## src/rtl/array_mask_1r1w_ext.sv

```systemverilog
// array_mask_1r1w_ext: masked 1-write/1-read SRAM model with 1- or 2-cycle
// registered read, hold-last read data and a defined collision policy.
//
// Ports:
//   clock, reset_n            single rising-edge clock, async active-low reset
//   W0_en/addr/mask/data      write port, per-lane mask of MASK_GRAN bits
//   R0_en/addr                read request, sampled at the rising edge
//   R0_data/R0_valid          read result (held) and one-cycle retire pulse
//
// Build option: define ARRAY_BYPASS_EN for write-first collisions;
// otherwise a same-address read and write return the pre-write contents.
module array_mask_1r1w_ext #(
    parameter int DEPTH     = 8,
    parameter int WIDTH     = 30,
    parameter int MASK_GRAN = 15,
    parameter int READ_LAT  = 1,
    localparam int MASK_SEG = WIDTH / MASK_GRAN,
    localparam int ADDR_W   = (DEPTH > 2) ? $clog2(DEPTH) : 1
) (
    input  logic                clock,
    input  logic                reset_n,
    input  logic                W0_en,
    input  logic [ADDR_W-1:0]   W0_addr,
    input  logic [MASK_SEG-1:0] W0_mask,
    input  logic [WIDTH-1:0]    W0_data,
    input  logic                R0_en,
    input  logic [ADDR_W-1:0]   R0_addr,
    output logic [WIDTH-1:0]    R0_data,
    output logic                R0_valid
);

    if (READ_LAT != 1 && READ_LAT != 2) begin : g_bad_lat
        $error("array_mask_1r1w_ext: READ_LAT must be 1 or 2");
    end
    if (WIDTH % MASK_GRAN != 0) begin : g_bad_gran
        $error("array_mask_1r1w_ext: WIDTH must be a multiple of MASK_GRAN");
    end

    // One extra bit so DEPTH itself is representable for range checks.
    localparam logic [ADDR_W:0] DEPTH_L = (ADDR_W + 1)'(DEPTH);

    logic [WIDTH-1:0] mem_q [DEPTH];

    logic             wr_hit;
    logic             wr_en;
    logic             rd_hit;
    logic [WIDTH-1:0] wr_word_d;
    logic [WIDTH-1:0] rd_word;

    logic             s1_valid_q, s1_valid_d;
    logic [WIDTH-1:0] s1_data_q,  s1_data_d;

    always_comb begin
        wr_hit    = W0_en && ({1'b0, W0_addr} < DEPTH_L);
        rd_hit    = R0_en && ({1'b0, R0_addr} < DEPTH_L);
        wr_en     = wr_hit && reset_n;
        wr_word_d = '0;
        rd_word   = '0;
        if (wr_hit) begin
            wr_word_d = mem_q[W0_addr];
        end
        if (rd_hit) begin
            rd_word = mem_q[R0_addr];
        end
        for (int i = 0; i < MASK_SEG; i++) begin
            if (W0_mask[i]) begin
                wr_word_d[i*MASK_GRAN +: MASK_GRAN] =
                    W0_data[i*MASK_GRAN +: MASK_GRAN];
            end
        end
`ifdef ARRAY_BYPASS_EN
        // Write-first: lanes being written forward the incoming data.
        if (rd_hit && wr_hit && (W0_addr == R0_addr)) begin
            for (int i = 0; i < MASK_SEG; i++) begin
                if (W0_mask[i]) begin
                    rd_word[i*MASK_GRAN +: MASK_GRAN] =
                        W0_data[i*MASK_GRAN +: MASK_GRAN];
                end
            end
        end
`endif
    end

    // Contents are never reset; writes are blocked while reset is held.
    always_ff @(posedge clock) begin
        if (wr_en) begin
            mem_q[W0_addr] <= wr_word_d;
        end
    end

    // Out-of-range reads still retire, with rd_word left at zero.
    always_comb begin
        s1_valid_d = R0_en;
        s1_data_d  = R0_en ? rd_word : s1_data_q;
    end

    always_ff @(posedge clock or negedge reset_n) begin
        if (!reset_n) begin
            s1_valid_q <= 1'b0;
            s1_data_q  <= '0;
        end else begin
            s1_valid_q <= s1_valid_d;
            s1_data_q  <= s1_data_d;
        end
    end

    if (READ_LAT == 2) begin : g_lat2
        logic             s2_valid_q, s2_valid_d;
        logic [WIDTH-1:0] s2_data_q,  s2_data_d;

        always_comb begin
            s2_valid_d = s1_valid_q;
            s2_data_d  = s1_valid_q ? s1_data_q : s2_data_q;
        end

        always_ff @(posedge clock or negedge reset_n) begin
            if (!reset_n) begin
                s2_valid_q <= 1'b0;
                s2_data_q  <= '0;
            end else begin
                s2_valid_q <= s2_valid_d;
                s2_data_q  <= s2_data_d;
            end
        end

        assign R0_data  = s2_data_q;
        assign R0_valid = s2_valid_q;
    end else begin : g_lat1
        assign R0_data  = s1_data_q;
        assign R0_valid = s1_valid_q;
    end

endmodule

```

## config.mk

```make
export PLATFORM = asap7
export DESIGN_NAME = array_mask_1r1w_ext
export DESIGN_NICKNAME = d
export VERILOG_FILES = /design/src/rtl/array_mask_1r1w_ext.sv
export SDC_FILE = /design/constraint.sdc
export NUM_CORES = 1
export LEC_CHECK = 0
export BUFFER_PORTS_ARGS = -buffer_cell BUFx2_ASAP7_75t_R
export CORE_MARGIN = 2.5
export CORE_UTILIZATION = 35
export CORNER = WC
export CTS_CLUSTER_DIAMETER = 25
export DETAILED_ROUTE_END_ITERATION = 16
export PLACE_DENSITY = 0.64
export RECOVER_POWER = 25
export SETUP_SLACK_MARGIN = 15.0
export SYNTH_ARGS = -nofsm -noshare
export SYNTH_HDL_FRONTEND = slang
export SYNTH_SLANG_ARGS = --single-unit
```

## constraint.sdc

```tcl
# times in ps, capacitances in fF
create_clock -name clock -period 424 [get_ports clock]
set_clock_uncertainty 15 [all_clocks]
set_input_delay 42.4 -clock clock [delete_from_list [all_inputs] [get_ports clock]]
set_output_delay 42.4 -clock clock [all_outputs]
set_load 10 [all_outputs]
```

; After elaboration in Yosys (flattened, before gate mapping)
; Memory sizes are Yosys's and may differ from the RTL's. A register that Yosys moved wholly into a read port is not among the register bits.
; Index checks and enable logic that the tools add are counted.
[totals]
ff_bits = 1
latchBits = 0
mem_bits_rw = 240
romBits = 0
inputBits = 42
output_inout_bits = 31
word_cells = 13
memories = 1
[memory_table]
columns = name, words, width, read_ports, rd_clocked_by_memory_dff, wr, line_no
row1 = mem_q, 8, 30, 1, 1, 1, 42  ; logic [WIDTH-1:0] mem_q [DEPTH];
[classes]
n_addsub = 0
n_mul = 0
n_div = 0
magnitude_cmp = 0
eq_ne = 2
n_shift = 0
muxes = 5
n_bitwise = 0
n_reduce_logical = 4
[ops]
columns = cell, count
row1 = 2-to-1 mux 15 bit, 2
row2 = 2-to-1 mux 30 bit, 1
row3 = "!= test 2 bit, second input constant", 2
row4 = AND reduction 2 bit, 2
row5 = 2-to-1 mux 1 bit, 2
row6 = logical AND 1 bit, 1
row7 = zero test 1 bit, 1

; Depth between registers and ports, before layout
; Gate-level depths: netlist of run 1.
[depth]
word_depth = 4
depth_mapped = 7
mapped_depth_nobuf = 4

; Worst setup path after synthesis of run 1
; OpenSTA, ideal clock, no wires.
[synth_timing]
path_type = input-to-reg
start = input W0_addr[0]
end = memory mem_q[1][0]
arrival_ps = 279.3
t_required_ps = 380.8
setup_slack_ps = 101.5
stages = 6
n_path_buf = 2
path_cell_list = BUFx3 INVx1 OR5x1 BUFx6f NAND2x1 OA21x2
[synth_lines]
columns = item, line_no
row1 = from (decl), 23  ; input logic [ADDR_W-1:0] W0_addr,
row2 = to (decl), 42
; No word-level cell before the write port.

; Final worst setup path of run 1
[layout_timing]
start = register s1_data_q[10] (netlist: R0_data[10]) (read register of mem_q)
end = output R0_data[10]
[layout_lines]
columns = item, line_no
row1 = from (decl), 51  ; logic [WIDTH-1:0] s1_data_q, s1_data_d;
row2 = to (decl), 28  ; output logic [WIDTH-1:0] R0_data,
; No word-level cell between the ends.

==> reports/qor.yml, run 1 <==
status: "finished, final reports clean"
wirelength_mm: 3.77
path_class: "flop to output pin"
drt_iter0_drc: 256
grt-ovfl-total: 0
io_buffer_count: 72
powerDensity_nw_per_um2: 8680
root_buffer: "BUFx8"
maxCapViolations: 0
fp.coreArea_um2: 506
crit_path_start_kind: "flop"
clock_tree.buffer_depth: 3
slew_viol_final: 0
synth_area_um2: 179
grt_start_max_net_pins: 38
ctsHoldBuffers: 67
finalSetupViolations: 0
io_pins: 73
cts_buffers: 16
grt_first_pass_wirelength_mm: 5.77
grt_pass1_vias: 10300
fin_crit_sh_pct: 90.8
final_common_cell: "NAND2x1"
ys_warn_count: 1
tightest_slew_ps: 239
cp.arrival_ps: 328
path_max_fanout: 2
die_area_um2: 763
max_freq_ghz: 2.60
worst_setup_path_end_kind: "output pin"
cts_tree: "done"
die_h_um: 27.6
postRouteAntennaNets: 0
cts_resized: 0
gr-usage-all-layers_pct: 5.83
first_pass_iters: 4
die_w_um: 27.6
peakVddDrop_uv: 3440
finalSetupTns_ps: 0
diodes: 0
ctsHtreeMaxLevel: 1
seq_area_frac_synth_pct: 45.6
worstHoldPathType: "primary input to asynchronous set/reset pin"
cts.reportedPaths.clkPinSlew_ps: 26
drcViolationCount: 0
cts.sinks: 271
drive_gt1_share_pct: 34.3
critPathRequiredTime_ps: 367
dpl_worst_slack_ps: 50.3
synthDistinctLibCells: 21
finalCriticalPeriod_ps: 385
synthesis.instances: 1272
vias: 11500
gp_congestion: 0.522
detailed_place_hpwl_mm: 2.39
layout_common_cells: "453 x NAND2x1, 240 x DFFHQNx1, 180 x OA21x2, 156 x BUFx2, 62 x NOR2x1"
power.leakage_nw: 2040
nFillCells: 2373
rsz0062_at_grt: "no"
cts_setup_buffers: 0
via_per_inst: 7.27
core.rowCount: 83
finalWorstSetupSlack_ps: 38.8
wl_per_cell_um: 2.39
fin_nets: 1442
syn_to_final_growth_pct: 9.61
ys_ff_latch: 271
clk_latency_ps: 122
start_util_pct: 35.4
postSynthAreaPerCell_um2: 0.141
hold_viol_final: 0
max_slew_margin_pct: 25.2
[worst max-delay path: stages, from the launching register on]
cell	delay [ps]
DFFASRHQNx1	100
INVx1	37
BUFx2	68
[report_power, final]
part | total [mW] | switching [mW] | internal (mW)
logic | 0.394 | 0.171 | 0.222
registers | 0.882 | 0.0976 | 0.784
clock network | 0.427 | 0.201 | 0.227
[cell families after synthesis]
| kind of cell | synth area share, % |
|---|---|
| compound gates | 21.7 |
| buf+inv | 6.05 |
| flops | 45.6 |
| other cells | 0.0244 |
| simple gates | 26.5 |
[per-stage QoR]
stage	util, %	cells	hold slack, ps	power [mW]	area [µm²]
after CTS	38.9	1576	6.35	1.71	197
after global routing	38.8	1576	5.06	1.75	196
after detailed placement	36.7	1481	40.8	1.28	186
after floorplan	-	1302	-0.848	1.23	180
after global placement	36.7	1481	40.0	1.28	186
final	38.8	1576	2.92	1.70	196
[synthesized netlist by cell type]
master | number | area share, %
AO21x1 | 60 | 2.9
DFFHQNx1 | 240 | 39
INVx2 | 2 | 0.065
OA31x2 | 30 | 3.7
INVx1 | 37 | 0.90
BUFx4f | 2 | 0.13
AO33x2 | 60 | 4.9
AND4x2 | 1 | 0.065
NAND2x2 | 1 | 0.081
BUFx6f | 18 | 1.5
OR5x1 | 6 | 0.39
AND3x4 | 4 | 0.46
TIEHIx1 | 1 | 0.024
OA21x2 | 180 | 10
BUFx2 | 34 | 1.4
DFFASRHQNx1 | 31 | 6.6
NAND2x1 | 452 | 22
NOR2x1 | 62 | 3.0
OR4x1 | 6 | 0.34
BUFx3 | 43 | 2.1
AND2x2 | 2 | 0.098
[layer usage]
| layer | wire, µm | up-vias | track usage [%] |
|---|---|---|---|
| M7 | 0 | - | 0 |
| M6 | 0 | 0 | 0 |
| M5 | 120 | 0 | 1.44 |
| M4 | 267 | 84 | 1.28 |
| M3 | 1740 | 453 | 11.3 |
| M2 | 1640 | 6440 | 14.3 |
| M1 | - | 4488 | - |
[registers in the layout (all words and copies together), names as in the netlist]
| register | flops |
|---|---|
| R0_valid | 1 |
| mem_q | 240 |
| R0_data | 30 |
[worst paths after layout]
check,slack [ps],start,cells past startpoint,end
min in group clock,9,W0_data[27],4,mem_q[7][27]$_DFFE_PP_
max in group asynchronous,338,reset_n,3,R0_data[9]$_DFFE_PN0P_
worst max-delay path,39,R0_data[10]$_DFFE_PN0P_,2,R0_data[10]
worst max register to register,160,mem_q[5][15]$_DFFE_PP_,3,R0_data[15]$_DFFE_PN0P_
worst min register to register,86,mem_q[0][10]$_DFFE_PP_,2,mem_q[0][10]$_DFFE_PP_
worst min-delay path,3,reset_n,3,R0_data[28]$_DFFE_PN0P_
[final cells by class]
cell class,count,area [µm²],share of cell area (%)
inverter,39,1.82,0.929
tie,31,1.36,0.691
tap,166,4.84,2.47
clock buffer,26,5.98,3.05
clock inverter,2,0.175,0.0891
timing repair buffer,177,14.3,7.28
sequential,271,81.7,41.6
multi-input combinational,864,86.1,43.9
(Power assumes the default switching activity.)
==> run 2, diff against run 1 <==
--- a/config.mk
+++ b/config.mk
@@ -6,12 +6,11 @@
 export NUM_CORES = 1
 export LEC_CHECK = 0
 export BUFFER_PORTS_ARGS = -buffer_cell BUFx2_ASAP7_75t_R
-export CORE_MARGIN = 2.5
 export CORE_UTILIZATION = 35
 export CORNER = WC
 export CTS_CLUSTER_DIAMETER = 25
 export DETAILED_ROUTE_END_ITERATION = 16
-export PLACE_DENSITY = 0.64
+export PLACE_DENSITY = 0.66
 export RECOVER_POWER = 25
 export SETUP_SLACK_MARGIN = 15.0
 export SYNTH_ARGS = -nofsm -noshare
==> constraint.sdc (replaced) <==
# times in ps, capacitances in fF
create_clock -name clock -period 340 [get_ports clock]
set_clock_uncertainty 15 [all_clocks]
set_input_delay 34 -clock clock [delete_from_list [all_inputs] [get_ports clock]]
set_output_delay 34 -clock clock [all_outputs]
set_load 10 [all_outputs]
==> reports/qor.yml, run 2 (synthesis results as in run 1) <==
cts_tree: "done"  # unchanged
grt_start_max_net_pins: 35  # was 38
clk_latency_ps: 120  # was 122 ps
violations: "setup timing"
max_slew_margin_pct: 47.9  # was 25.2%
wirelength_mm: 3.67  # was 3.77 mm
finalSetupViolations: 7  # was 0
fin_nets: 1521  # was 1,442
io_buffer_count: 72  # unchanged
fp.coreArea_um2: 506  # unchanged
reg2reg_setup_slack_ps: 69  # was 160 ps
fin_crit_sh_pct: 102
finalWorstSetupSlack_ps: -5.88  # was 38.8 ps
status: "complete, but fails checks"  # was finished, final reports clean
max_freq_ghz: 2.89
drt_iter0_drc: 224  # was 256
die_h_um: 24.6  # was 27.6 µm
drcViolationCount: 0  # unchanged
ctsHtreeMaxLevel: 1  # unchanged
syn_to_final_growth_pct: 15.6  # was 9.61%
m2_length_mm: 1.56  # was 1.64 mm
maxUsedRoutingLayer: "M5"  # unchanged
cp.arrival_ps: 297  # was 328 ps
drive_gt1_share_pct: 38.1  # was 34.3%
die_w_um: 24.6  # was 27.6 µm
grt-ovfl-total: 0  # unchanged
wl_m3_mm: 1.76  # was 1.74 mm
finalCriticalPeriod_ps: 346
largest_register: "mem_q"  # unchanged
largest_reg_flops: 240  # unchanged
cp_cell_sequence: "INVx1 -> BUFx6f"  # was INVx1 -> BUFx2
maxCapViolations: 0  # unchanged
power.total_mw: 2.21  # was 1.70 mW
vias: 11800  # was 11,500
cts.reportedPaths.clkPinSlew_ps: 26  # about the same
peakVddDrop_uv: 4780  # was 3440 µV
diodes: 0  # unchanged
postRouteAntennaNets: 0  # unchanged
finalSetupTns_ps: -25.4  # was 0 ps
hold_viol_final: 0  # unchanged
layout_common_cells: "453 x NAND2x1, 240 x DFFHQNx1, 180 x OA21x2, 180 x BUFx2, 70 x BUFx6f"  # was 453 x NAND2x1, 240 x DFFHQNx1, 180 x OA21x2, 156 x BUFx2, 62 x NOR2x1
powerDensity_nw_per_um2: 10700  # was 8680 nW/µm²
gp_congestion: 0.534  # was 0.522
root_buffer: "BUFx8"  # unchanged
final_common_cell: "NAND2x1"  # unchanged
detailed_place_hpwl_mm: 2.41  # was 2.39 mm
nFillCells: 2368  # was 2,373
critPathSlowestCell: "DFFASRHQNx1"  # unchanged
start_util_pct: 35.4  # unchanged
worst_setup_path_end_kind: "output pin"  # unchanged
core.rowCount: 83  # unchanged
power.leakage_nw: 2290  # was 2040 nW
wl_per_cell_um: 2.22  # was 2.39 µm
path_class: "flop to output pin"  # unchanged
rsz0062_at_grt: "yes"  # was no
die_area_um2: 606  # was 763 µm²
slew_viol_final: 0  # unchanged
m4_wirelength_um: 270  # was 267 µm
via_per_inst: 7.13  # was 7.27
slowest_delay_ps: 109  # was 100 ps
critPathRequiredTime_ps: 291  # was 367 ps
worstHoldPathType: "primary input to flop"  # was primary input to asynchronous set/reset pin
gr-usage-all-layers_pct: 7.21  # was 5.83%
grt_pass1_vias: 10700  # was 10,300
tightest_slew_ps: 167  # was 239 ps
first_pass_iters: 4  # unchanged
path_max_fanout: 2  # unchanged
cts.sinks: 271  # unchanged
crit_path_start_kind: "flop"  # unchanged
clock_tree.buffer_depth: 3  # unchanged
grt_first_pass_wirelength_mm: 5.72  # was 5.77 mm
cts_buffers: 16  # unchanged
io_pins: 73  # unchanged
[run 2: cell types whose count changed in the layout (fill, tap and decap cells not counted), moves of 2 or more]
cell / before / now
AND3x2: 3 / 0
AND3x4: 1 / 4
BUFx5: 10 / 0
INVx1: 36 / 33
BUFx6f: 12 / 70
INVx2: 1 / 4
BUFx3: 5 / 7
BUFx2: 156 / 180
[run 2: path summary, 6_finish.rpt]
kind | startpoint | end | cells past startpoint
max in group asynchronous | reset_n | R0_data[9]$_DFFE_PN0P_ | 5
max reg2reg | R0_data[6]$_DFFE_PN0P_ | R0_data[6]$_DFFE_PN0P_ | 4
max | R0_data[26]$_DFFE_PN0P_ | R0_data[26] | 2
min reg2reg | mem_q[1][2]$_DFFE_PP_ | mem_q[1][2]$_DFFE_PP_ | 2
min | W0_data[7] | mem_q[7][7]$_DFFE_PP_ | 4
min in group asynchronous | reset_n | R0_data[23]$_DFFE_PN0P_ | 4
[run 2: layout make-up]
| cell class | instances | area [µm²] | area share [%] |
|---|---|---|---|
| multi-input combinational | 864 | 86.4 | 41.7 |
| tap | 166 | 4.84 | 2.34 |
| clock buffer | 25 | 6.47 | 3.13 |
| inverter | 39 | 1.87 | 0.901 |
| sequential | 271 | 81.7 | 39.5 |
| clock inverter | 3 | 0.496 | 0.239 |
| timing repair buffer | 256 | 23.9 | 11.5 |
| tie | 31 | 1.36 | 0.655 |
[run 2: stage by stage]
stage / setup WS, ps / cells / util [%] / cell area (µm²) / hold WS, ps
finish: -5.88 / 1655 / 40.9 / 207 / 1.37
global route: -19.0 / 1655 / 40.9 / 207 / 0.107
CTS: -10.1 / 1643 / 40.9 / 207 / 0.301
detailed placement: -16.0 / 1510 / 37.6 / 190 / 32.9
global placement: -13.5 / 1510 / 37.6 / 190 / 33.4
floorplan: 25.9 / 1302 / - / 180 / -9.25
[run 2: per-layer routing]
| layer | vias to the layer above | global-route usage [%] |
|---|---|---|
| M7 | - | 0 |
| M6 | 0 | 0 |
| M5 | 0 | 1.45 |
| M4 | 69 | 1.27 |
| M3 | 498 | 14.5 |
| M2 | 6587 | 17.9 |
| M1 | 4646 | - |
[run 2: timing repair]
item | in CTS | in global routing
hold buffers | 79 | 4
endpoints found under the setup margin | 31 | 31
setup buffers | 26 | 8
hold endpoints to repair | 258 | 5
gates resized for setup | 95 | 1
[run 2: where the power goes]
| part | leakage [nW] | switching (mW) | internal (mW) |
|---|---|---|---|
| combinational | 1280 | 0.225 | 0.314 |
| sequential | 872 | 0.119 | 0.977 |
| clock | 144 | 0.258 | 0.315 |
| total | 2290 | 0.602 | 1.61 |
[run 2: worst max-delay path, delay by kind of cell (launching register included)]
family,cells,cell delay [ps]
flops,1,109
buf+inv,2,67
==> run 3, diff against run 2 <==
--- a/config.mk
+++ b/config.mk
@@ -6,11 +6,11 @@
 export NUM_CORES = 1
 export LEC_CHECK = 0
 export BUFFER_PORTS_ARGS = -buffer_cell BUFx2_ASAP7_75t_R
-export CORE_UTILIZATION = 35
+export CORE_UTILIZATION = 30
 export CORNER = WC
 export CTS_CLUSTER_DIAMETER = 25
 export DETAILED_ROUTE_END_ITERATION = 16
-export PLACE_DENSITY = 0.66
+export PLACE_DENSITY = 0.6
 export RECOVER_POWER = 25
 export SETUP_SLACK_MARGIN = 15.0
 export SYNTH_ARGS = -nofsm -noshare
==> reports/qor.yml, run 3 (synthesis results as in run 1) <==
ctsHtreeMaxLevel: 1  # unchanged
largest_reg_flops: 240  # unchanged
core.rowCount: 90  # was 83
clk_latency_ps: 122  # was 120 ps
power_switching_share_pct: 27.2  # about the same
fin_nets: 1527  # was 1,521
start_util_pct: 30.3  # was 35.4%
grt-ovfl-total: 0  # unchanged
cts_tree: "done"  # unchanged
rsz0062_at_grt: "yes"  # unchanged
drt_iter0_drc: 267  # was 224
slowest_delay_ps: 100  # was 109 ps
tightest_slew_ps: 186  # was 167 ps
nFillCells: 2695  # was 2,368
die_w_um: 26.4  # was 24.6 µm
largest_register: "mem_q"  # unchanged
violations: "setup timing"  # unchanged
gr-usage-all-layers_pct: 6.63  # was 7.21%
pwr-share-comb_pct: 24.6  # was 24.5%
cts.reportedPaths.clkPinSlew_ps: 23  # was 26 ps
diodes: 0  # unchanged
cp.depth: 2  # unchanged
grt_pass1_vias: 10800  # was 10,700
gp_congestion: 0.550  # was 0.534
crit_path_start_kind: "flop"  # unchanged
r2r_start: "R0_data[3]$_DFFE_PN0P_"  # was R0_data[6]$_DFFE_PN0P_
finalCriticalPeriod_ps: 342  # was 346 ps
die_area_um2: 699  # was 606 µm²
status: "complete, but fails checks"  # unchanged
dpl_worst_slack_ps: -17.6  # was -16.0 ps
worst-path-buf-inv: 2  # unchanged
powerDensity_nw_per_um2: 10600  # was 10,700 nW/µm²
seq_power_share_pct: 49.7  # was 49.6%
detailed_place_hpwl_mm: 2.56  # was 2.41 mm
rr_worst_depth: 4  # unchanged
finalWorstSetupSlack_ps: -2.17  # was -5.88 ps
io_pins: 73  # unchanged
finalSetupViolations: 2  # was 7
via_per_inst: 7.05  # was 7.13
switchingPower_uw: 601  # was 602 µW
drcViolationCount: 0  # unchanged
power.leakage_nw: 2300  # was 2290 nW
max_freq_ghz: 2.92  # was 2.89 GHz
cts_buffers: 16  # unchanged
postRouteAntennaNets: 0  # unchanged
cp_cell_sequence: "INVx1 -> BUFx6f"  # unchanged
cp.arrival_ps: 293  # was 297 ps
worstHoldPathType: "primary input to asynchronous set/reset pin"  # was primary input to flop
drive_gt1_share_pct: 38.5  # was 38.1%
first_pass_iters: 4  # unchanged
clock_tree.buffer_depth: 3  # unchanged
crit_family: "flip-flops"  # unchanged
holdWs_ps: 1.15  # was 1.37 ps
worst_setup_path_end_kind: "output pin"  # unchanged
vias: 11800  # about the same
hold_viol_final: 0  # unchanged
finalSetupTns_ps: -2.91  # was -25.4 ps
cts.sinks: 271  # unchanged
p_int_mw: 1.61  # about the same
fp.coreArea_um2: 592  # was 506 µm²
power.total_mw: 2.21  # about the same
path_class: "flop to output pin"  # unchanged
startpoint: "R0_data[19]$_DFFE_PN0P_"  # was R0_data[26]$_DFFE_PN0P_
critPathRequiredTime_ps: 291  # about the same
max_slew_margin_pct: 41.9  # was 47.9%
die_h_um: 26.4  # was 24.6 µm
slew_viol_final: 0  # unchanged
critPathSlowestCell: "DFFASRHQNx1"  # unchanged
fin_crit_sh_pct: 101  # was 102%
p_clk_share_pct: 25.8  # was 25.9%
syn_to_final_growth_pct: 16.0  # was 15.6%
wirelength_mm: 3.85  # was 3.67 mm
root_buffer: "BUFx8"  # unchanged
io_buffer_count: 72  # unchanged
grt_first_pass_wirelength_mm: 6.00  # was 5.72 mm
path_max_fanout: 2  # unchanged
layout_common_cells: "453 x NAND2x1, 240 x DFFHQNx1, 186 x BUFx2, 180 x OA21x2, 71 x BUFx6f"  # was 453 x NAND2x1, 240 x DFFHQNx1, 180 x OA21x2, 180 x BUFx2, 70 x BUFx6f
final_common_cell: "NAND2x1"  # unchanged
peakVddDrop_uv: 4210  # was 4780 µV
maxCapViolations: 0  # unchanged
grt_start_max_net_pins: 31  # was 35
wl_per_cell_um: 2.30  # was 2.22 µm
run 3: cell types whose count changed in the layout (fill, tap and decap cells not counted), moves of 2 or more:
cell and delta:
BUFx10 -2, BUFx2 +6, BUFx3 +2, BUFx4f -2
BUFx5 +2, INVx1 -3, INVx2 +3
run 3: worst register-to-register path, stage delays in order (launching register included):
cell and delay [ps]:
DFFASRHQNx1 95, BUFx2 38, BUFx2 30, NAND2x1 17, OA31x2 42
run 3: metrics by stage:
stage / utilization, % / std cells / cell area (µm²)
2_1_floorplan: - / 1302 / 180
3_3_place_gp: 32.3 / 1529 / 191
3_5_place_dp: 32.3 / 1529 / 191
4_1_cts: 35.1 / 1661 / 207
5_1_grt: 35.1 / 1674 / 208
6_report: 35.1 / 1674 / 208
run 3: power by group through the flow:
stage	Clock (mW)	Combinational, mW	Sequential [mW]
after detailed placement	0	0.487	1.12
after floorplan	0	0.422	1.11
final	0.569	0.543	1.10
after CTS	0.574	0.540	1.10
after global routing	0.598	0.569	1.11
after global placement	0	0.484	1.12
run 3: final timing paths:
path                                           end  slack [ps]
setup / recovery                       R0_data[19]          -2
hold / removal             R0_data[21]$_DFFE_PN0P_           1
setup reg to reg            R0_data[3]$_DFFE_PN0P_          77
hold reg to reg             mem_q[6][28]$_DFFE_PP_          86
max in group asynchronous   R0_data[1]$_DFFE_PN0P_         255
min in group clock          mem_q[7][10]$_DFFE_PP_           3
run 3: layout make-up:
class	instances	area [µm²]	area share, %
tie cells	31	1.36	0.653
inverters	39	1.91	0.919
clock buffers	26	6.53	3.14
well taps	180	5.25	2.53
repair buffers	262	24.5	11.8
clock inverters	1	0.0729	0.0351
multi-input cells	864	86.4	41.6
flip-flops and latches	271	81.7	39.3
run 3: routing by layer:
metal / GRT usage [%] / routed length [µm] / up-vias
M1: - / - / 4657
M2: 15.9 / 1610 / 6609
M3: 13.8 / 1900 / 455
M4: 0.912 / 227 / 80
M5: 1.59 / 110 / 0
M6: 0 / 0 / 0
M7: 0 / 0 / -
run 3: timing repair:
action,4_1_cts,5_1_grt
gates cloned,0,0
endpoints found under the setup margin,31,31
gates resized for setup,97,2
setup buffers,28,9
hold endpoints to repair,279,6
pin swaps,0,0
hold buffers,77,4
